This design was run with a modified .lib file in place of the original IHP SG13G2 PDK's. Gate delays, capacitances and power were changed (see the excerpt below), so these are not the results of the original IHP SG13G2. The PDK's .lef, .gds and wire RC files are unchanged.

### src/rtl/lsu_mem_stage.sv
// Load/store unit: takes one memory op from execute, runs a req/gnt/rvalid bus
// transaction, aligns and extends load data, and drives the register-file write port.
module lsu_mem_stage #(
  parameter int XLEN = 32
) (
  input  logic            clk,
  input  logic            rst_n,
  input  logic            in_valid,
  output logic            in_ready,
  input  logic            in_load,
  input  logic            in_store,
  input  logic [2:0]      in_funct3,
  input  logic [XLEN-1:0] in_addr,
  input  logic [XLEN-1:0] in_wdata,
  input  logic [4:0]      in_rd,
  output logic            mem_req,
  output logic            mem_we,
  output logic [XLEN-1:0] mem_addr,
  output logic [XLEN-1:0] mem_wdata,
  output logic [3:0]      mem_wstrb,
  input  logic            mem_gnt,
  input  logic            mem_rvalid,
  input  logic [XLEN-1:0] mem_rdata,
  output logic            wb_en,
  output logic [4:0]      wb_rd,
  output logic [XLEN-1:0] wb_data,
  output logic            exc,
  output logic [XLEN-1:0] exc_addr,
  output logic            busy
);

  typedef enum logic [1:0] {IDLE, REQ, WAIT} state_t;

  state_t          state;
  logic [2:0]      funct3_q;
  logic [1:0]      off_q;
  logic [4:0]      rd_q;
  logic            load_q;

  logic            accept;
  logic            bad;
  logic [XLEN-1:0] st_data;
  logic [3:0]      st_strb;
  logic [XLEN-1:0] shifted;
  logic [XLEN-1:0] ld_data;

  assign in_ready = (state == IDLE);
  assign busy     = (state != IDLE);
  // An op with neither flag set is not accepted at all.
  assign accept   = in_valid && in_ready && (in_load || in_store);

  // NOTE: every always_comb output gets a default first so no path can infer a latch.
  always_comb begin
    bad     = 1'b0;
    st_data = in_wdata;
    st_strb = 4'b1111;
    if (in_load && in_store) begin
      bad = 1'b1;
    end else if (in_store) begin
      case (in_funct3)
        3'b000:  bad = 1'b0;
        3'b001:  bad = in_addr[0];
        3'b010:  bad = |in_addr[1:0];
        default: bad = 1'b1;
      endcase
    end else begin
      case (in_funct3)
        3'b000, 3'b100: bad = 1'b0;
        3'b001, 3'b101: bad = in_addr[0];
        3'b010:         bad = |in_addr[1:0];
        default:        bad = 1'b1;
      endcase
    end
    case (in_funct3[1:0])
      2'b00: begin
        st_data = {4{in_wdata[7:0]}};
        st_strb = 4'b0001 << in_addr[1:0];
      end
      2'b01: begin
        st_data = {2{in_wdata[15:0]}};
        st_strb = 4'b0011 << in_addr[1:0];
      end
      default: begin
        st_data = in_wdata;
        st_strb = 4'b1111;
      end
    endcase
  end

  // Bring the addressed byte/halfword down to lane 0, then extend.
  always_comb begin
    shifted = mem_rdata >> {off_q, 3'b000};
    case (funct3_q)
      3'b000:  ld_data = {{(XLEN-8){shifted[7]}}, shifted[7:0]};
      3'b001:  ld_data = {{(XLEN-16){shifted[15]}}, shifted[15:0]};
      3'b100:  ld_data = {{(XLEN-8){1'b0}}, shifted[7:0]};
      3'b101:  ld_data = {{(XLEN-16){1'b0}}, shifted[15:0]};
      default: ld_data = mem_rdata;
    endcase
  end

  // NOTE: state registers use non-blocking assignments so every flop samples pre-edge values.
  always_ff @(posedge clk or negedge rst_n) begin
    if (!rst_n) begin
      state     <= IDLE;
      funct3_q  <= '0;
      off_q     <= '0;
      rd_q      <= '0;
      load_q    <= 1'b0;
      mem_req   <= 1'b0;
      mem_we    <= 1'b0;
      mem_addr  <= '0;
      mem_wdata <= '0;
      mem_wstrb <= '0;
      wb_en     <= 1'b0;
      wb_rd     <= '0;
      wb_data   <= '0;
      exc       <= 1'b0;
      exc_addr  <= '0;
    end else begin
      wb_en <= 1'b0;
      exc   <= 1'b0;
      case (state)
        IDLE: begin
          if (accept) begin
            funct3_q <= in_funct3;
            off_q    <= in_addr[1:0];
            rd_q     <= in_rd;
            load_q   <= in_load;
            if (bad) begin
              exc      <= 1'b1;
              exc_addr <= in_addr;
            end else begin
              state     <= REQ;
              mem_req   <= 1'b1;
              mem_we    <= in_store;
              mem_addr  <= {in_addr[XLEN-1:2], 2'b00};
              mem_wdata <= in_store ? st_data : '0;
              mem_wstrb <= in_store ? st_strb : 4'b0000;
            end
          end
        end
        // rvalid is deliberately ignored here, including a same-cycle gnt+rvalid.
        REQ: begin
          if (mem_gnt) begin
            mem_req <= 1'b0;
            state   <= load_q ? WAIT : IDLE;
          end
        end
        WAIT: begin
          if (mem_rvalid) begin
            wb_data <= ld_data;
            wb_rd   <= rd_q;
            wb_en   <= (rd_q != 5'd0);
            state   <= IDLE;
          end
        end
        default: state <= IDLE;
      endcase
    end
  end

endmodule
### config.mk
export PLATFORM = ihp-sg13g2
export DESIGN_NAME = lsu_mem_stage
export DESIGN_NICKNAME = d
export VERILOG_FILES = /design/src/rtl/lsu_mem_stage.sv
export SDC_FILE = /design/constraint.sdc
export NUM_CORES = 1
export LEC_CHECK = 0
export ABC_AREA = 0
export BUFFER_PORTS_ARGS = -buffer_cell sg13g2_buf_2
export CAP_MARGIN = 25
export CORE_MARGIN = 20
export CORE_UTILIZATION = 25
export CTS_CLUSTER_SIZE = 5
export DETAILED_ROUTE_END_ITERATION = 8
export LIB_FILES = /design/modified/sg13g2_stdcell_typ_1p20V_25C.lib
export SLEW_MARGIN = 10
export SYNTH_ARGS = -nofsm -noshare
export SYNTH_HDL_FRONTEND = slang
export SYNTH_SLANG_ARGS = --single-unit
### constraint.sdc
create_clock -name clk -period 2.7 [get_ports clk]
set_input_delay 0.135 -clock clk [delete_from_list [all_inputs] [get_ports clk]]
set_output_delay 0.135 -clock clk [all_outputs]
set_load 0.05 [all_outputs]
### ihp-sg13g2_excerpts/config.mk
# From ihp-sg13g2/config.mk (excerpt)
# A value set with ?= is a default, which the design's own settings replace.
export DONT_USE_CELLS += \
sg13g2_lgcp_1 \
sg13g2_sighold \
sg13g2_slgcp_1 \
sg13g2_dfrbp_2
export CORE_MARGIN ?= 17.5
export PLACE_DENSITY ?= 0.65
export MIN_ROUTING_LAYER    ?= Metal2
export MAX_ROUTING_LAYER    ?= Metal5
### ihp-sg13g2_excerpts/tech.lef
# From ihp-sg13g2/lef/sg13g2_tech.lef (excerpt)
LAYER Metal2
  TYPE ROUTING ;
  DIRECTION VERTICAL ;
  PITCH 0.48 ;
  WIDTH 0.20 ;
END Metal2
LAYER Metal3
  TYPE ROUTING ;
  DIRECTION HORIZONTAL ;
  PITCH 0.42 ;
  WIDTH 0.20 ;
END Metal3
LAYER Metal4
  TYPE ROUTING ;
  DIRECTION VERTICAL ;
  PITCH 0.48 ;
  WIDTH 0.20 ;
END Metal4
LAYER Metal5
  TYPE ROUTING ;
  DIRECTION HORIZONTAL ;
  PITCH 0.42 ;
  WIDTH 0.20 ;
END Metal5
# From ihp-sg13g2/lef/sg13g2_stdcell.lef (excerpt)
SITE CoreSite
  CLASS CORE ;
  SIZE 0.48 BY 3.78 ;
END CoreSite
### ihp-sg13g2_excerpts/setRC.tcl
# From ihp-sg13g2/setRC.tcl (excerpt)
# kohm/um and pF/um, for estimates until the routed wires are extracted.
set_layer_rc -layer Metal2 -resistance 2.53519E-03 -capacitance 1.69121E-04
set_layer_rc -layer Metal3 -resistance 1.54329E-03 -capacitance 1.82832E-04
set_layer_rc -layer Metal4 -resistance 6.31424E-04 -capacitance 1.66454E-04
set_layer_rc -layer Metal5 -resistance 6.84051E-04 -capacitance 8.57431E-05
set_wire_rc -signal -resistance 2.07259E-03 -capacitance 1.73072E-04
set_wire_rc -clock -resistance 2.48603E-03 -capacitance 1.44812E-04
### ihp-sg13g2_excerpts/modified/cells.lib
/* Modified .lib (not the original IHP SG13G2 values) */
/* Excerpt of the modified library that the flow read. Cells: for some kinds of gate, the type with
   the most instances after synthesis (run 1). Some cells of the worst setup path after layout (run
   1) are included. Some of that path's arcs have their delay table, with only the index points near
   the path's slews and loads. Where several tables fit an arc's edges, the slowest sets its delay;
   tables that set no delay on this path are left out. Further tables are examples, with their first
   few index points only. Other cells, attributes and tables are omitted. */
/* /design/modified/sg13g2_stdcell_typ_1p20V_25C.lib (modified) */
library (sg13g2_stdcell_typ_1p20V_25C) {
  delay_model : table_lookup;
  capacitive_load_unit (1,pf);
  leakage_power_unit : "1pW";
  time_unit : "1ns";
  voltage_unit : "1V";
  input_threshold_pct_fall : 50;
  input_threshold_pct_rise : 50;
  nom_voltage : 1.2;
  output_threshold_pct_fall : 50;
  output_threshold_pct_rise : 50;
  slew_lower_threshold_pct_fall : 20;
  slew_lower_threshold_pct_rise : 20;
  slew_upper_threshold_pct_fall : 80;
  slew_upper_threshold_pct_rise : 80;
  power_lut_template (POWER_7x7ds1) {
    variable_1 : input_transition_time;
    variable_2 : total_output_net_capacitance;
  }
  lu_table_template (TIMING_DELAY_7x7ds1) {
    variable_1 : input_net_transition;
    variable_2 : total_output_net_capacitance;
  }
  power_lut_template (passive_POWER_7x1ds1) {
    variable_1 : input_transition_time;
  }
  cell (sg13g2_a21oi_1) {
    area : 9.072;
    cell_leakage_power : 90.4368;
    pin (Y) {
      direction : "output";
      function : "!((A1*A2)+B1)";
      max_capacitance : 0.3;
    }
    pin (A1) {
      direction : "input";
      capacitance : 0.00289336;
    }
    pin (A2) {
      direction : "input";
      capacitance : 0.00292751;
    }
    pin (B1) {
      direction : "input";
      capacitance : 0.00276316;
    }
  }
  cell (sg13g2_a21oi_2) {
    area : 14.5152;
    pin (Y) {
      direction : "output";
      function : "!((A1*A2)+B1)";
      max_capacitance : 0.6;
      timing () {
        related_pin : "A2";
        timing_sense : negative_unate;
        timing_type : combinational;
        cell_fall (TIMING_DELAY_7x7ds1) {
          index_1 ("0.0186, 0.0966, 0.174");
          index_2 ("0.001, 0.0468, 0.078");
          values ( \
            "0.0708617, 0.239989, 0.351593", \
            "0.119539, 0.305043, 0.417532", \
            "0.150748, 0.361189, 0.478333" \
          );
        }
      }
    }
    pin (A1) {
      direction : "input";
      capacitance : 0.00558052;
    }
    pin (A2) {
      direction : "input";
      capacitance : 0.00583707;
    }
    pin (B1) {
      direction : "input";
      capacitance : 0.00541451;
    }
  }
  cell (sg13g2_and2_1) {
    area : 9.072;
    cell_leakage_power : 52.2918;
    pin (X) {
      direction : "output";
      function : "(A*B)";
      max_capacitance : 0.3;
      timing () {
        related_pin : "A";
        timing_sense : positive_unate;
        timing_type : combinational;
        cell_rise (TIMING_DELAY_7x7ds1) {
          index_1 ("0.0186, 0.0966, 0.174");
          index_2 ("0.001, 0.0234, 0.039");
          values ( \
            "0.125965, 0.256656, 0.339691", \
            "0.187126, 0.319665, 0.402557", \
            "0.227261, 0.36137, 0.444691" \
          );
        }
      }
    }
    pin (A) {
      direction : "input";
      capacitance : 0.00231373;
    }
    pin (B) {
      direction : "input";
      capacitance : 0.00230787;
    }
  }
  cell (sg13g2_buf_1) {
    area : 7.2576;
    cell_leakage_power : 51.849;
    pin (X) {
      direction : "output";
      function : "A";
      max_capacitance : 0.3;
    }
    pin (A) {
      direction : "input";
      capacitance : 0.00160701;
    }
  }
  cell (sg13g2_buf_2) {
    area : 9.072;
    pin (X) {
      direction : "output";
      function : "A";
      max_capacitance : 0.6;
      timing () {
        related_pin : "A";
        timing_sense : positive_unate;
        timing_type : combinational;
        cell_fall (TIMING_DELAY_7x7ds1) {
          index_1 ("0.0186, 0.0966");
          index_2 ("0.001, 0.0468");
          values ( \
            "0.10256, 0.205914", \
            "0.163512, 0.26905" \
          );
        }
      }
    }
    pin (A) {
      direction : "input";
      capacitance : 0.00185967;
    }
  }
  cell (sg13g2_dfrbpq_1) {
    area : 48.9888;
    cell_leakage_power : 234.837;
    pin (Q) {
      direction : "output";
      function : "IQ";
      max_capacitance : 0.3;
      timing () {
        related_pin : "CLK";
        timing_sense : non_unate;
        timing_type : rising_edge;
        cell_rise (TIMING_DELAY_7x7ds1) {
          index_1 ("0.0186, 0.0966");
          index_2 ("0.001, 0.0234");
          values ( \
            "0.289177, 0.409879", \
            "0.358684, 0.480449" \
          );
        }
      }
    }
    pin (CLK) {
      direction : "input";
      capacitance : 0.00254811;
      internal_power () {
        rise_power (passive_POWER_7x1ds1) {
          index_1 ("0.0186, 0.0966, 0.174");
          values ( \
            "0.0113782, 0.0109803, 0.0110075" \
          );
        }
      }
    }
    pin (D) {
      direction : "input";
      capacitance : 0.00130605;
    }
    pin (RESET_B) {
      direction : "input";
      capacitance : 0.00467973;
    }
    ff (IQ,IQN) {
      clear : "RESET_B'";
      clocked_on : "CLK";
      next_state : "D";
    }
  }
  cell (sg13g2_inv_1) {
    area : 5.4432;
    cell_leakage_power : 49.7725;
    pin (Y) {
      direction : "output";
      function : "!(A)";
      max_capacitance : 0.3;
      timing () {
        related_pin : "A";
        timing_sense : negative_unate;
        timing_type : combinational;
        cell_rise (TIMING_DELAY_7x7ds1) {
          index_1 ("0.0186, 0.0966, 0.174");
          index_2 ("0.001, 0.0234, 0.039");
          values ( \
            "0.0308471, 0.127345, 0.192206", \
            "0.0597501, 0.191068, 0.258513", \
            "0.074189, 0.241545, 0.316856" \
          );
        }
      }
    }
    pin (A) {
      direction : "input";
      capacitance : 0.00189252;
    }
  }
  cell (sg13g2_mux2_1) {
    area : 18.144;
    cell_leakage_power : 96.0722;
    pin (X) {
      direction : "output";
      function : "(!S*A0)+(S*A1)";
      max_capacitance : 0.3;
      timing () {
        related_pin : "S";
        timing_sense : negative_unate;
        timing_type : combinational;
        when : "(A0 * !A1)";
        cell_fall (TIMING_DELAY_7x7ds1) {
          index_1 ("0.0186, 0.0966, 0.174");
          index_2 ("0.001, 0.0234, 0.039");
          values ( \
            "0.16217, 0.23948, 0.281749", \
            "0.201231, 0.278456, 0.320868", \
            "0.226121, 0.303209, 0.345795" \
          );
        }
      }
      internal_power () {
        related_pin : "S";
        rise_power (POWER_7x7ds1) {
          index_1 ("0.0186, 0.0966, 0.174");
          index_2 ("0.001, 0.0234, 0.039");
          values ( \
            "0.00653527, 0.00680931, 0.00682911", \
            "0.00646951, 0.00672965, 0.00677169", \
            "0.00644705, 0.00665621, 0.00670056" \
          );
        }
      }
    }
    pin (A0) {
      direction : "input";
      capacitance : 0.00244688;
    }
    pin (A1) {
      direction : "input";
      capacitance : 0.00253846;
    }
    pin (S) {
      direction : "input";
      capacitance : 0.00444427;
    }
  }
  cell (sg13g2_nand2_1) {
    area : 7.2576;
    cell_leakage_power : 51.1847;
    pin (Y) {
      direction : "output";
      function : "!(A*B)";
      max_capacitance : 0.3;
      timing () {
        related_pin : "A";
        timing_sense : negative_unate;
        timing_type : combinational;
        cell_rise (TIMING_DELAY_7x7ds1) {
          index_1 ("0.0186, 0.0966, 0.174");
          index_2 ("0.001, 0.0234, 0.039");
          values ( \
            "0.0247626, 0.0946777, 0.141805", \
            "0.0476391, 0.141169, 0.189977", \
            "0.0590554, 0.178006, 0.232643" \
          );
        }
      }
      internal_power () {
        related_pin : "B";
        rise_power (POWER_7x7ds1) {
          index_1 ("0.0186, 0.0966, 0.174");
          index_2 ("0.001, 0.0234");
          values ( \
            "0.00136189, 0.00146489", \
            "0.00125538, 0.00136985", \
            "0.0013366, 0.0013268" \
          );
        }
      }
    }
    pin (A) {
      direction : "input";
      capacitance : 0.0023376;
    }
    pin (B) {
      direction : "input";
      capacitance : 0.00241228;
    }
  }
  cell (sg13g2_nor2_1) {
    area : 7.2576;
    cell_leakage_power : 45.6079;
    pin (Y) {
      direction : "output";
      function : "!(A+B)";
      max_capacitance : 0.3;
    }
    pin (A) {
      direction : "input";
      capacitance : 0.00285824;
    }
    pin (B) {
      direction : "input";
      capacitance : 0.00274392;
    }
  }
  cell (sg13g2_nor2_2) {
    area : 10.8864;
    pin (Y) {
      direction : "output";
      function : "!(A+B)";
      max_capacitance : 0.3;
      timing () {
        related_pin : "A";
        timing_sense : negative_unate;
        timing_type : combinational;
        cell_rise (TIMING_DELAY_7x7ds1) {
          index_1 ("0.0966, 0.174");
          index_2 ("0.001, 0.0234, 0.039");
          values ( \
            "0.122947, 0.26832, 0.35878", \
            "0.146197, 0.315031, 0.410767" \
          );
        }
      }
    }
    pin (A) {
      direction : "input";
      capacitance : 0.00545512;
    }
    pin (B) {
      direction : "input";
      capacitance : 0.00526806;
    }
  }
  cell (sg13g2_o21ai_1) {
    area : 9.072;
    cell_leakage_power : 84.8488;
    pin (Y) {
      direction : "output";
      function : "!((A1+A2)*B1)";
      max_capacitance : 0.3;
      timing () {
        related_pin : "A1";
        timing_sense : negative_unate;
        timing_type : combinational;
        cell_rise (TIMING_DELAY_7x7ds1) {
          index_1 ("0.0186, 0.0966, 0.174");
          index_2 ("0.001, 0.0234");
          values ( \
            "0.0855571, 0.286243", \
            "0.122046, 0.327721", \
            "0.145772, 0.363219" \
          );
        }
      }
    }
    pin (A1) {
      direction : "input";
      capacitance : 0.00340527;
    }
    pin (A2) {
      direction : "input";
      capacitance : 0.00337401;
    }
    pin (B1) {
      direction : "input";
      capacitance : 0.00324173;
    }
  }
  cell (sg13g2_or2_1) {
    area : 9.072;
    cell_leakage_power : 72.3838;
    pin (X) {
      direction : "output";
      function : "(A+B)";
      max_capacitance : 0.3;
      timing () {
        related_pin : "A";
        timing_sense : positive_unate;
        timing_type : combinational;
        cell_rise (TIMING_DELAY_7x7ds1) {
          index_1 ("0.0186, 0.0966");
          index_2 ("0.001, 0.0234");
          values ( \
            "0.064258, 0.139469", \
            "0.106625, 0.182432" \
          );
        }
      }
    }
    pin (A) {
      direction : "input";
      capacitance : 0.00185156;
    }
    pin (B) {
      direction : "input";
      capacitance : 0.00172284;
    }
  }
  cell (sg13g2_tielo) {
    area : 7.2576;
    cell_leakage_power : 25.4531;
    pin (L_LO) {
      direction : "output";
      function : "0";
    }
  }
}
(results with the modified .lib)
* The excerpt's cells in the synthesized netlist (run 1)
Cells by type:
- dfrbpq_1 | number 152, total area 7446.3 um^2
- mux2_1 | number 141, total area 2558.3 um^2
- nand2_1 | number 63, total area 457.2 um^2
- a21oi_1 | number 37, total area 335.7 um^2
- o21ai_1 | number 31, total area 281.2 um^2
- buf_1 | number 22, total area 159.7 um^2
- inv_1 | number 22, total area 119.8 um^2
- buf_2 | number 11, total area 99.8 um^2
- or2_1 | number 11, total area 99.8 um^2
- and2_1 | number 8, total area 72.6 um^2
- nor2_1 | number 8, total area 58.1 um^2
- nor2_2 | number 3, total area 32.7 um^2
- a21oi_2 | number 2, total area 29.0 um^2
- tielo | number 1, total area 7.3 um^2
- types not in the excerpt (15) | number 93, total area 1235.0 um^2
- all cells | number 605, total area 12992.3 um^2

* Worst setup path after layout (run 1), arc by arc
Extracted parasitics: loads include the wires, and delays are computed at the effective capacitance, not at the whole load.
Start of the path: path type input port to flip-flop, arrival at the input port 0.1350 ns
Arc by arc:
- dlygate4sd3_1 | timing arc A to X, edges fall to fall, wire delay to the input 0.0000 ns, input slew 0.0001 ns, load capacitance 0.0029 pF, cell delay 0.5971 ns, arrival at the output 0.7321 ns
- buf_2 | timing arc A to X, edges fall to fall, wire delay to the input 0.0000 ns, input slew 0.0618 ns, load capacitance 0.0457 pF, cell delay 0.2367 ns, arrival at the output 0.9688 ns
- nor2_2 | timing arc A to Y, edges fall to rise, wire delay to the input 0.0025 ns, input slew 0.1396 ns, load capacitance 0.0111 pF, cell delay 0.2070 ns, arrival at the output 1.1784 ns
- a21oi_2 | timing arc A2 to Y, edges rise to fall, wire delay to the input 0.0001 ns, input slew 0.1420 ns, load capacitance 0.0094 pF, cell delay 0.1744 ns, arrival at the output 1.3529 ns
- nor4_2 | timing arc D to Y, edges fall to rise, wire delay to the input 0.0000 ns, input slew 0.1017 ns, load capacitance 0.0056 pF, cell delay 0.2271 ns, arrival at the output 1.5800 ns
- buf_2 | timing arc A to X, edges rise to rise, wire delay to the input 0.0000 ns, input slew 0.2263 ns, load capacitance 0.0356 pF, cell delay 0.3115 ns, arrival at the output 1.8916 ns
- buf_1 | timing arc A to X, edges rise to rise, wire delay to the input 0.0002 ns, input slew 0.1438 ns, load capacitance 0.0301 pF, cell delay 0.3043 ns, arrival at the output 2.1961 ns
- buf_2 | timing arc A to X, edges rise to rise, wire delay to the input 0.0003 ns, input slew 0.2167 ns, load capacitance 0.0452 pF, cell delay 0.3329 ns, arrival at the output 2.5293 ns
- mux2_1 | timing arc S to X, edges rise to fall, wire delay to the input 0.0006 ns, input slew 0.1737 ns, load capacitance 0.0036 pF, cell delay 0.2351 ns, arrival at the output 2.7649 ns
End of the path: arrival time 2.7649 ns, data required time 3.0794 ns, slack 0.3144 ns

(results with the modified .lib)
==> results of run 1 <==
layer usage:
layer   up-vias  wire, um  GRT usage, %
Metal1     3104         -             -
Metal2     2787     20100          16.4
Metal3       53     15500          10.4
Metal4        2       256        0.0358
Metal5        -         5             0
cell families (layout without fill, tap and decap cells):
kind of cell / count (synthesis) / count (layout) / synth area share (%)
DFF: 152 / 152 / 57.3
muxes: 142 / 142 / 20.0
and+or+nand+nor: 140 / 140 / 9.01
AOI/OAI and AO/OA: 96 / 96 / 7.41
buffers and inverters: 74 / 516 / 6.23
other: 1 / 2 / 0.0559
final cells by class:
cell class | instances | share of cell area (%)
clock buffer | 57 | 8.80
inverter | 23 | 0.690
multi-input combinational | 378 | 25.7
sequential | 152 | 40.4
tie | 2 | 0.0788
timing repair buffer | 436 | 24.3
what timing repair did:
action,CTS,global route
hold buffers,91,1
hold endpoints to repair,121,1
gates resized for setup,0,0
worst paths after layout:
path	start	to	cells past startpoint	slack, ns
max	in_addr[0]	mem_wdata[17]	9	0.31
min reg2reg	wb_rd[2]	wb_rd[2]	2	0.48
max in group asynchronous	rst_n	mem_addr[11]	4	1.45
max reg2reg	state[1]	mem_wdata[17]	6	0.41
min	in_wdata[9]	mem_wdata[9]	4	0.04
min in group asynchronous	rst_n	wb_data[6]	1	0.05
cells in the mapped netlist (2+ instances only):
library cell,n,area [um2]
a21oi_1,37,336
a21oi_2,2,29.0
a221oi_1,9,131
a22oi_1,16,174
and2_1,8,72.6
buf_1,22,160
buf_16,2,90.7
buf_2,11,99.8
buf_4,5,72.6
buf_8,11,259
dfrbpq_1,152,7450
inv_1,22,120
mux2_1,141,2560
nand2_1,63,457
nand2b_1,4,36.3
nand3_1,34,308
nor2_1,8,58.1
nor2_2,3,32.7
nor2b_1,5,45.4
o21ai_1,31,281
or2_1,11,99.8
critical path: stages:
cell and delay, ns:
dlygate4sd3_1 0.60, buf_2 0.24, nor2_2 0.21, a21oi_2 0.17, nor4_2 0.23, buf_2 0.31, buf_1 0.30, buf_2 0.33
mux2_1 0.24
power by group through the flow:
stage	clock network, mW	registers (mW)	logic, mW
5_1_grt	2.59	4.35	2.56
4_1_cts	2.47	4.29	2.44
3_5_place_dp	0	4.32	2.37
6_report	2.43	4.29	2.42
3_3_place_gp	0	4.33	2.35
2_1_floorplan	0	5.36	0.533
registers in the layout, indices dropped and copies added (netlist names):
signal and flops:
wb_data 32, mem_wdata 32, mem_addr 30, wb_en 1, off_q 2, load_q 1
exc_addr 32, mem_wstrb 4, mem_req 1, exc 1, state 2, rd_q 5
mem_we 1, wb_rd 5, funct3_q 3
cells in the final DEF (no fill, tap or decap):
| cell type | instances |
|---|---|
| a21o_1 | 1 |
| a21oi_1 | 37 |
| a21oi_2 | 2 |
| a221oi_1 | 9 |
| a22oi_1 | 16 |
| and2_1 | 8 |
| buf_1 | 83 |
| buf_16 | 16 |
| buf_2 | 261 |
| buf_4 | 8 |
| buf_8 | 33 |
| dfrbpq_1 | 152 |
| dlygate4sd3_1 | 92 |
| inv_1 | 22 |
| inv_2 | 1 |
| mux2_1 | 141 |
| mux4_1 | 1 |
| nand2_1 | 63 |
| nand2b_1 | 4 |
| nand3_1 | 34 |
| nor2_1 | 8 |
| nor2_2 | 3 |
| nor2b_1 | 5 |
| nor2b_2 | 1 |
| nor4_1 | 1 |
| nor4_2 | 1 |
| o21ai_1 | 31 |
| or2_1 | 11 |
| or4_1 | 1 |
| tielo | 2 |
==> metrics.md, run 1 <==
| Metric | Value |
|---|---|
| N_taps | `0` |
| Total Power | `9.14 mW` |
| Initial Util | `25.6%` |
| CTS Buf Count | `49` |
| Die ar. | `71,800 um2` |
| DR iter-0 viols | `262` |
| Final ANT Viol Nets | `0` |
| DR vias/cell | `5.67` |
| Worst EP required | `3.08 ns` |
| Hpwl dp | `28,300 um` |
| First-pass GRT wire length | `52,700 um` |
| Port Buf Inserts | `251` |
| Peak Freq | `419 MHz` |
| Hold Fails Final Rpt | `0` |
| Clock Skews | `0.00868 ns` |
| Switching part of the total | `28.3%` |
| Largest net degree at the start of global routing | `17` |
| Total of max-cap violations | `0` |
| WS Path Type | `in2reg` |
| WHS | `0.0401 ns` |
| Seq pwr share | `46.9%` |
| Post-Syn Instances | `605` |
| Post-synthesis sequential element count | `152` |
| Post-route DRC violation count | `0` |
| Psw | `2.59 mW` |
| Pint | `6.55 mW` |
| WL/cell | `34.2 um` |
| Die height | `268 um` |
| Setup TNS | `0 ns` |
| Clk slew on worst S/H paths | `0.05 ns` |
| Clock power frac | `26.6%` |
| Multi-input gate area | `4730 um2` |
| CP max FO | `7` |
| Tot GR Track Use | `6.54%` |
| CTS tree | `built` |
| Placed instance area | `15,300 um2` |
| Slew @ Worst Pin | `0.706 ns` |
| Final worst path period share | `88.4%` |
| Power Density | `496 nW/um2` |
| Chip width | `268 um` |
| Setup ws final | `0.314 ns` |
| CP startpoint kind | `primary input` |
| Gpl congestion | `0.564` |
| Total grt overflow | `0` |
| Pins over their fanout limit | `1` |
| Final Cell Area | `18,400 um2` |
| Post-placement cell count | `899` |
| CTS root buffer | `buf_8` |
| Final Non-Filler Cells | `1,048` |
| Fillcell total | `3,175` |
| FP Rows | `59` |
| CP Data Arrival Time | `2.76 ns` |
| Initial antenna violation count | `0` |
| Final setup violation count | `0` |
| Slew Limit Headroom | `71.9%` |
| Setup Buffers After CTS | `0` |
| Unique masters post-synth | `29` |
| Share of layout cells above drive strength 1 | `31.1%` |
| Clock latency on the worst-skew pair | `0.60 ns` |
| Number of H-tree levels | `5` |
| RSZ-0062 raised after global routing | `no` |
| Maximum VDD drop | `5.51 mV` |
| Register area share after synthesis | `57.3%` |
| Clk buf depth | `3` |
| Core ar. | `50,700 um2` |
| First-pass DRT Iterations | `4` |
| Clock tree sinks | `152` |
| Main synth FF type | `dfrbpq_1` |
| Outcome | `complete, but fails checks` |
| Storage element area | `7450 um2` |
| Post-layout minimum cycle time | `2.39 ns` |
| Comb power frac | `26.5%` |
| YS warnings | `1` |
| DP Worst Slack | `0.294 ns` |
| Layout Nets | `1,153` |
| Pins Over Slew Limit | `0` |
| Failing checks | `fanout limit` |
| Via Count | `5,946` |
| Area delta synth->final | `41.7%` |
| Vias in the first global route | `6,735` |
| Finished Core Util | `36.3%` |
| I/O pin count | `254` |
| Mapped Area | `13,000 um2` |
| Lkg Pwr | `967 nW` |
| Worst Hold Class | `in2reg` |
| Antenna cells | `0` |
| Worst Setup End Kind | `register` |
| Syn_area_per_cell | `21.5 um2` |
| Routed WL | `35,900 um` |
Power figures use the tool's default switching activity.
==> run 2: changes to the inputs <==
--- a/config.mk
+++ b/config.mk
@@ -13,6 +13,7 @@
 export CTS_CLUSTER_SIZE = 5
 export DETAILED_ROUTE_END_ITERATION = 8
 export LIB_FILES = /design/modified/sg13g2_stdcell_typ_1p20V_25C.lib
+export PLACE_DENSITY_LB_ADDON = 0.2
 export SLEW_MARGIN = 10
 export SYNTH_ARGS = -nofsm -noshare
 export SYNTH_HDL_FRONTEND = slang
==> constraint.sdc (replaced) <==
create_clock -name clk -period 2.7 [get_ports clk]
set_input_delay 0.27 -clock clk [delete_from_list [all_inputs] [get_ports clk]]
set_output_delay 0.27 -clock clk [all_outputs]
set_load 0.05 [all_outputs]
(results with the modified .lib)
==> run 2 against run 1 <==
  * Clock power barely moved
  * Cell count down 3.4%
  * Setup slack gained 0.038 ns
  * Via count down 4.3%
  * Sequential cell count stayed put
  * Final area is 3.4% lower
  * Global-route usage is 0.32 points lower
  * The flow still finishes with violations (fanout limit)
  * Worst hold slack improved by 0.011 ns
  * Total power is 0.68% lower
  * Die area unchanged
  * First-iteration DRC count fell by 34%
==> metrics.md, run 2 (synthesis gave the netlist of run 1 again) <==
| Metric | Value |
|---|---|
| Initial Util | `25.6%` |
| CTS root buffer | `buf_8` |
| WS Path Type | `in2reg` |
| Maximum VDD drop | `8.15 mV` |
| Seq pwr share | `47.2%` |
| Port Buf Inserts | `251` |
| Tot GR Track Use | `6.22%` |
| CP startpoint kind | `primary input` |
| Worst R2R Start | `off_q[1]` |
| Total of max-cap violations | `0` |
| Buf/Inv on CP | `4` |
| Peak Freq | `426 MHz` |
| DR vias/cell | `5.63` |
| Layout Nets | `1,117` |
| Hold path start | `mem_rdata[25]` |
| Share of layout cells above drive strength 1 | `31.7%` |
| Comb power frac | `26.1%` |
| Total Power | `9.08 mW` |
| Switching part of the total | `28.2%` |
| N_taps | `0` |
| Cells on worst reg2reg path | `5` |
| Most common cell after layout, fill and taps aside | `buf_2` |
| Psw | `2.56 mW` |
| Largest net degree at the start of global routing | `17` |
| Pins over their fanout limit | `1` |
| Chip width | `268 um` |
| Pint | `6.52 mW` |
| Lkg Pwr | `974 nW` |
| FP Rows | `59` |
| Critical path's largest stage delay | `0.60 ns` |
| First-pass GRT wire length | `50,100 um` |
| Core ar. | `50,700 um2` |
| Clk buf depth | `3` |
| Area delta synth->final | `36.8%` |
| Outcome | `complete, but fails checks` |
| Critical Path, Cell by Cell | `dlygate4sd3_1 > buf_2 > o21ai_1 > nand2_1 > nor4_2 > buf_2 > buf_1 > mux2_1` |
| CTS Buf Count | `49` |
| Worst hold path cell count | `3` |
| Hold Fails Final Rpt | `0` |
| Failing checks | `fanout limit` |
| Biggest regs | `exc_addr (32), mem_wdata (32), wb_data (32)` |
| Die height | `268 um` |
| Vias in the first global route | `6,582` |
| R2R Setup Slk | `0.41 ns` |
| Gpl congestion | `0.578` |
| Clock Skews | `0.0112 ns` |
| Post-layout minimum cycle time | `2.35 ns` |
| Clock tree sinks | `152` |
| Setup Buffers After CTS | `0` |
| Slew Limit Headroom | `72.0%` |
| Clock power frac | `26.7%` |
| Setup TNS | `0 ns` |
| Post-route DRC violation count | `0` |
| CP dominant cell by count | `buf_2` |
| Clk slew on worst S/H paths | `0.04 ns` |
| First-pass DRT Iterations | `4` |
| Final worst path period share | `86.9%` |
| Power Density | `511 nW/um2` |
| Hpwl dp | `27,600 um` |
| CP max FO | `8` |
| DR iter-0 viols | `172` |
| Final ANT Viol Nets | `0` |
| Delay-heaviest family, CP | `buffers and inverters` |
| RSZ-0062 raised after global routing | `no` |
| Antenna cells | `0` |
| Die ar. | `71,800 um2` |
| Slew @ Worst Pin | `0.701 ns` |
| CTS tree | `built` |
| Worst Hold Path EP | `wb_data[25]` |
| Initial antenna violation count | `0` |
| R2R Path End | `wb_data[27]` |
| Fillcell total | `3,247` |
| Total grt overflow | `0` |
| Worst EP required | `3.08 ns` |
| Worst Hold Class | `in2reg` |
| Routed WL | `34,300 um` |
| Via Count | `5,693` |
| Pins Over Slew Limit | `0` |
| Worst Setup End Kind | `register` |
| I/O pin count | `254` |
| Number of H-tree levels | `5` |
| Final setup violation count | `0` |
| Clock latency on the worst-skew pair | `0.60 ns` |
| Critical-path top delay cell | `dlygate4sd3_1` |
| CP Data Arrival Time | `2.73 ns` |
| WL/cell | `33.9 um` |
| Commonest cells after routing, fill and taps aside | `buf_2 (256), dfrbpq_1 (152), mux2_1 (141), buf_1 (92), nand2_1 (63)` |
[run 2: worst max path at each step]
stage / from / end / slack, ns / cells past startpoint
2_1_floorplan: state[1] / mem_addr[29] / 0.58 / 7
6_report: in_load / mem_addr[25] / 0.35 / 8
5_1_grt: in_load / mem_addr[25] / 0.12 / 8
3_3_place_gp: in_addr[0] / mem_addr[11] / 0.15 / 7
3_5_place_dp: in_addr[0] / mem_addr[25] / 0.04 / 7
4_1_cts: in_load / mem_addr[25] / 0.16 / 8
[run 2: metrics by stage]
step           instance area [um2]  util, %  setup slack, ns  hold slack [ns]  instances
3_5_place_dp                 15300     30.2           0.0442            0.469        903
6_report                     17800     35.0            0.353           0.0506       1012
3_3_place_gp                 15300     30.2            0.149            0.468        903
4_1_cts                      17800     35.0            0.158          0.00347       1011
2_1_floorplan                13000        -            0.580            0.399        606
5_1_grt                      17800     35.0            0.121          0.00117       1012
[run 2: cell type report]
type / count / area, um2 / share of cell area, %
multi-input cells: 378 / 4730 / 26.6
flip-flops and latches: 152 / 7450 / 41.9
inverters: 23 / 127 / 0.714
repair buffers: 400 / 3840 / 21.6
tie cells: 2 / 14.5 / 0.0816
clock buffers: 57 / 1620 / 9.11
[run 2: layer usage]
layer / share of wire (%) / track usage, % / wire [um]
Metal2: 51 / 14.1 / 17700
Metal3: 48 / 11.0 / 16600
Metal4: 0.22 / 0 / 74
Metal5: 0.0029 / 0 / 1
[run 2: worst register-to-register path: stages (launching register included)]
cell,delay [ns]
dfrbpq_1,0.51
nor2b_1,0.55
a221oi_1,0.31
or4_1,0.37
buf_1,0.26
nand3_1,0.06
[run 2: power by group through the flow]
stage / combinational [mW] / clock [mW] / sequential, mW
after floorplan: 0.533 / 0 / 5.36
after global placement: 2.35 / 0 / 4.35
after global routing: 2.51 / 2.59 / 4.35
final: 2.37 / 2.42 / 4.29
after CTS: 2.40 / 2.48 / 4.30
after detailed placement: 2.36 / 0 / 4.34
[run 2: repair_timing]
| item | 4_1_cts | 5_1_grt |
|---|---|---|
| endpoints found under the setup margin | 0 | 7 |
| hold endpoints to repair | 80 | 1 |
| hold buffers | 51 | 1 |
| gates resized for setup | 0 | 1 |
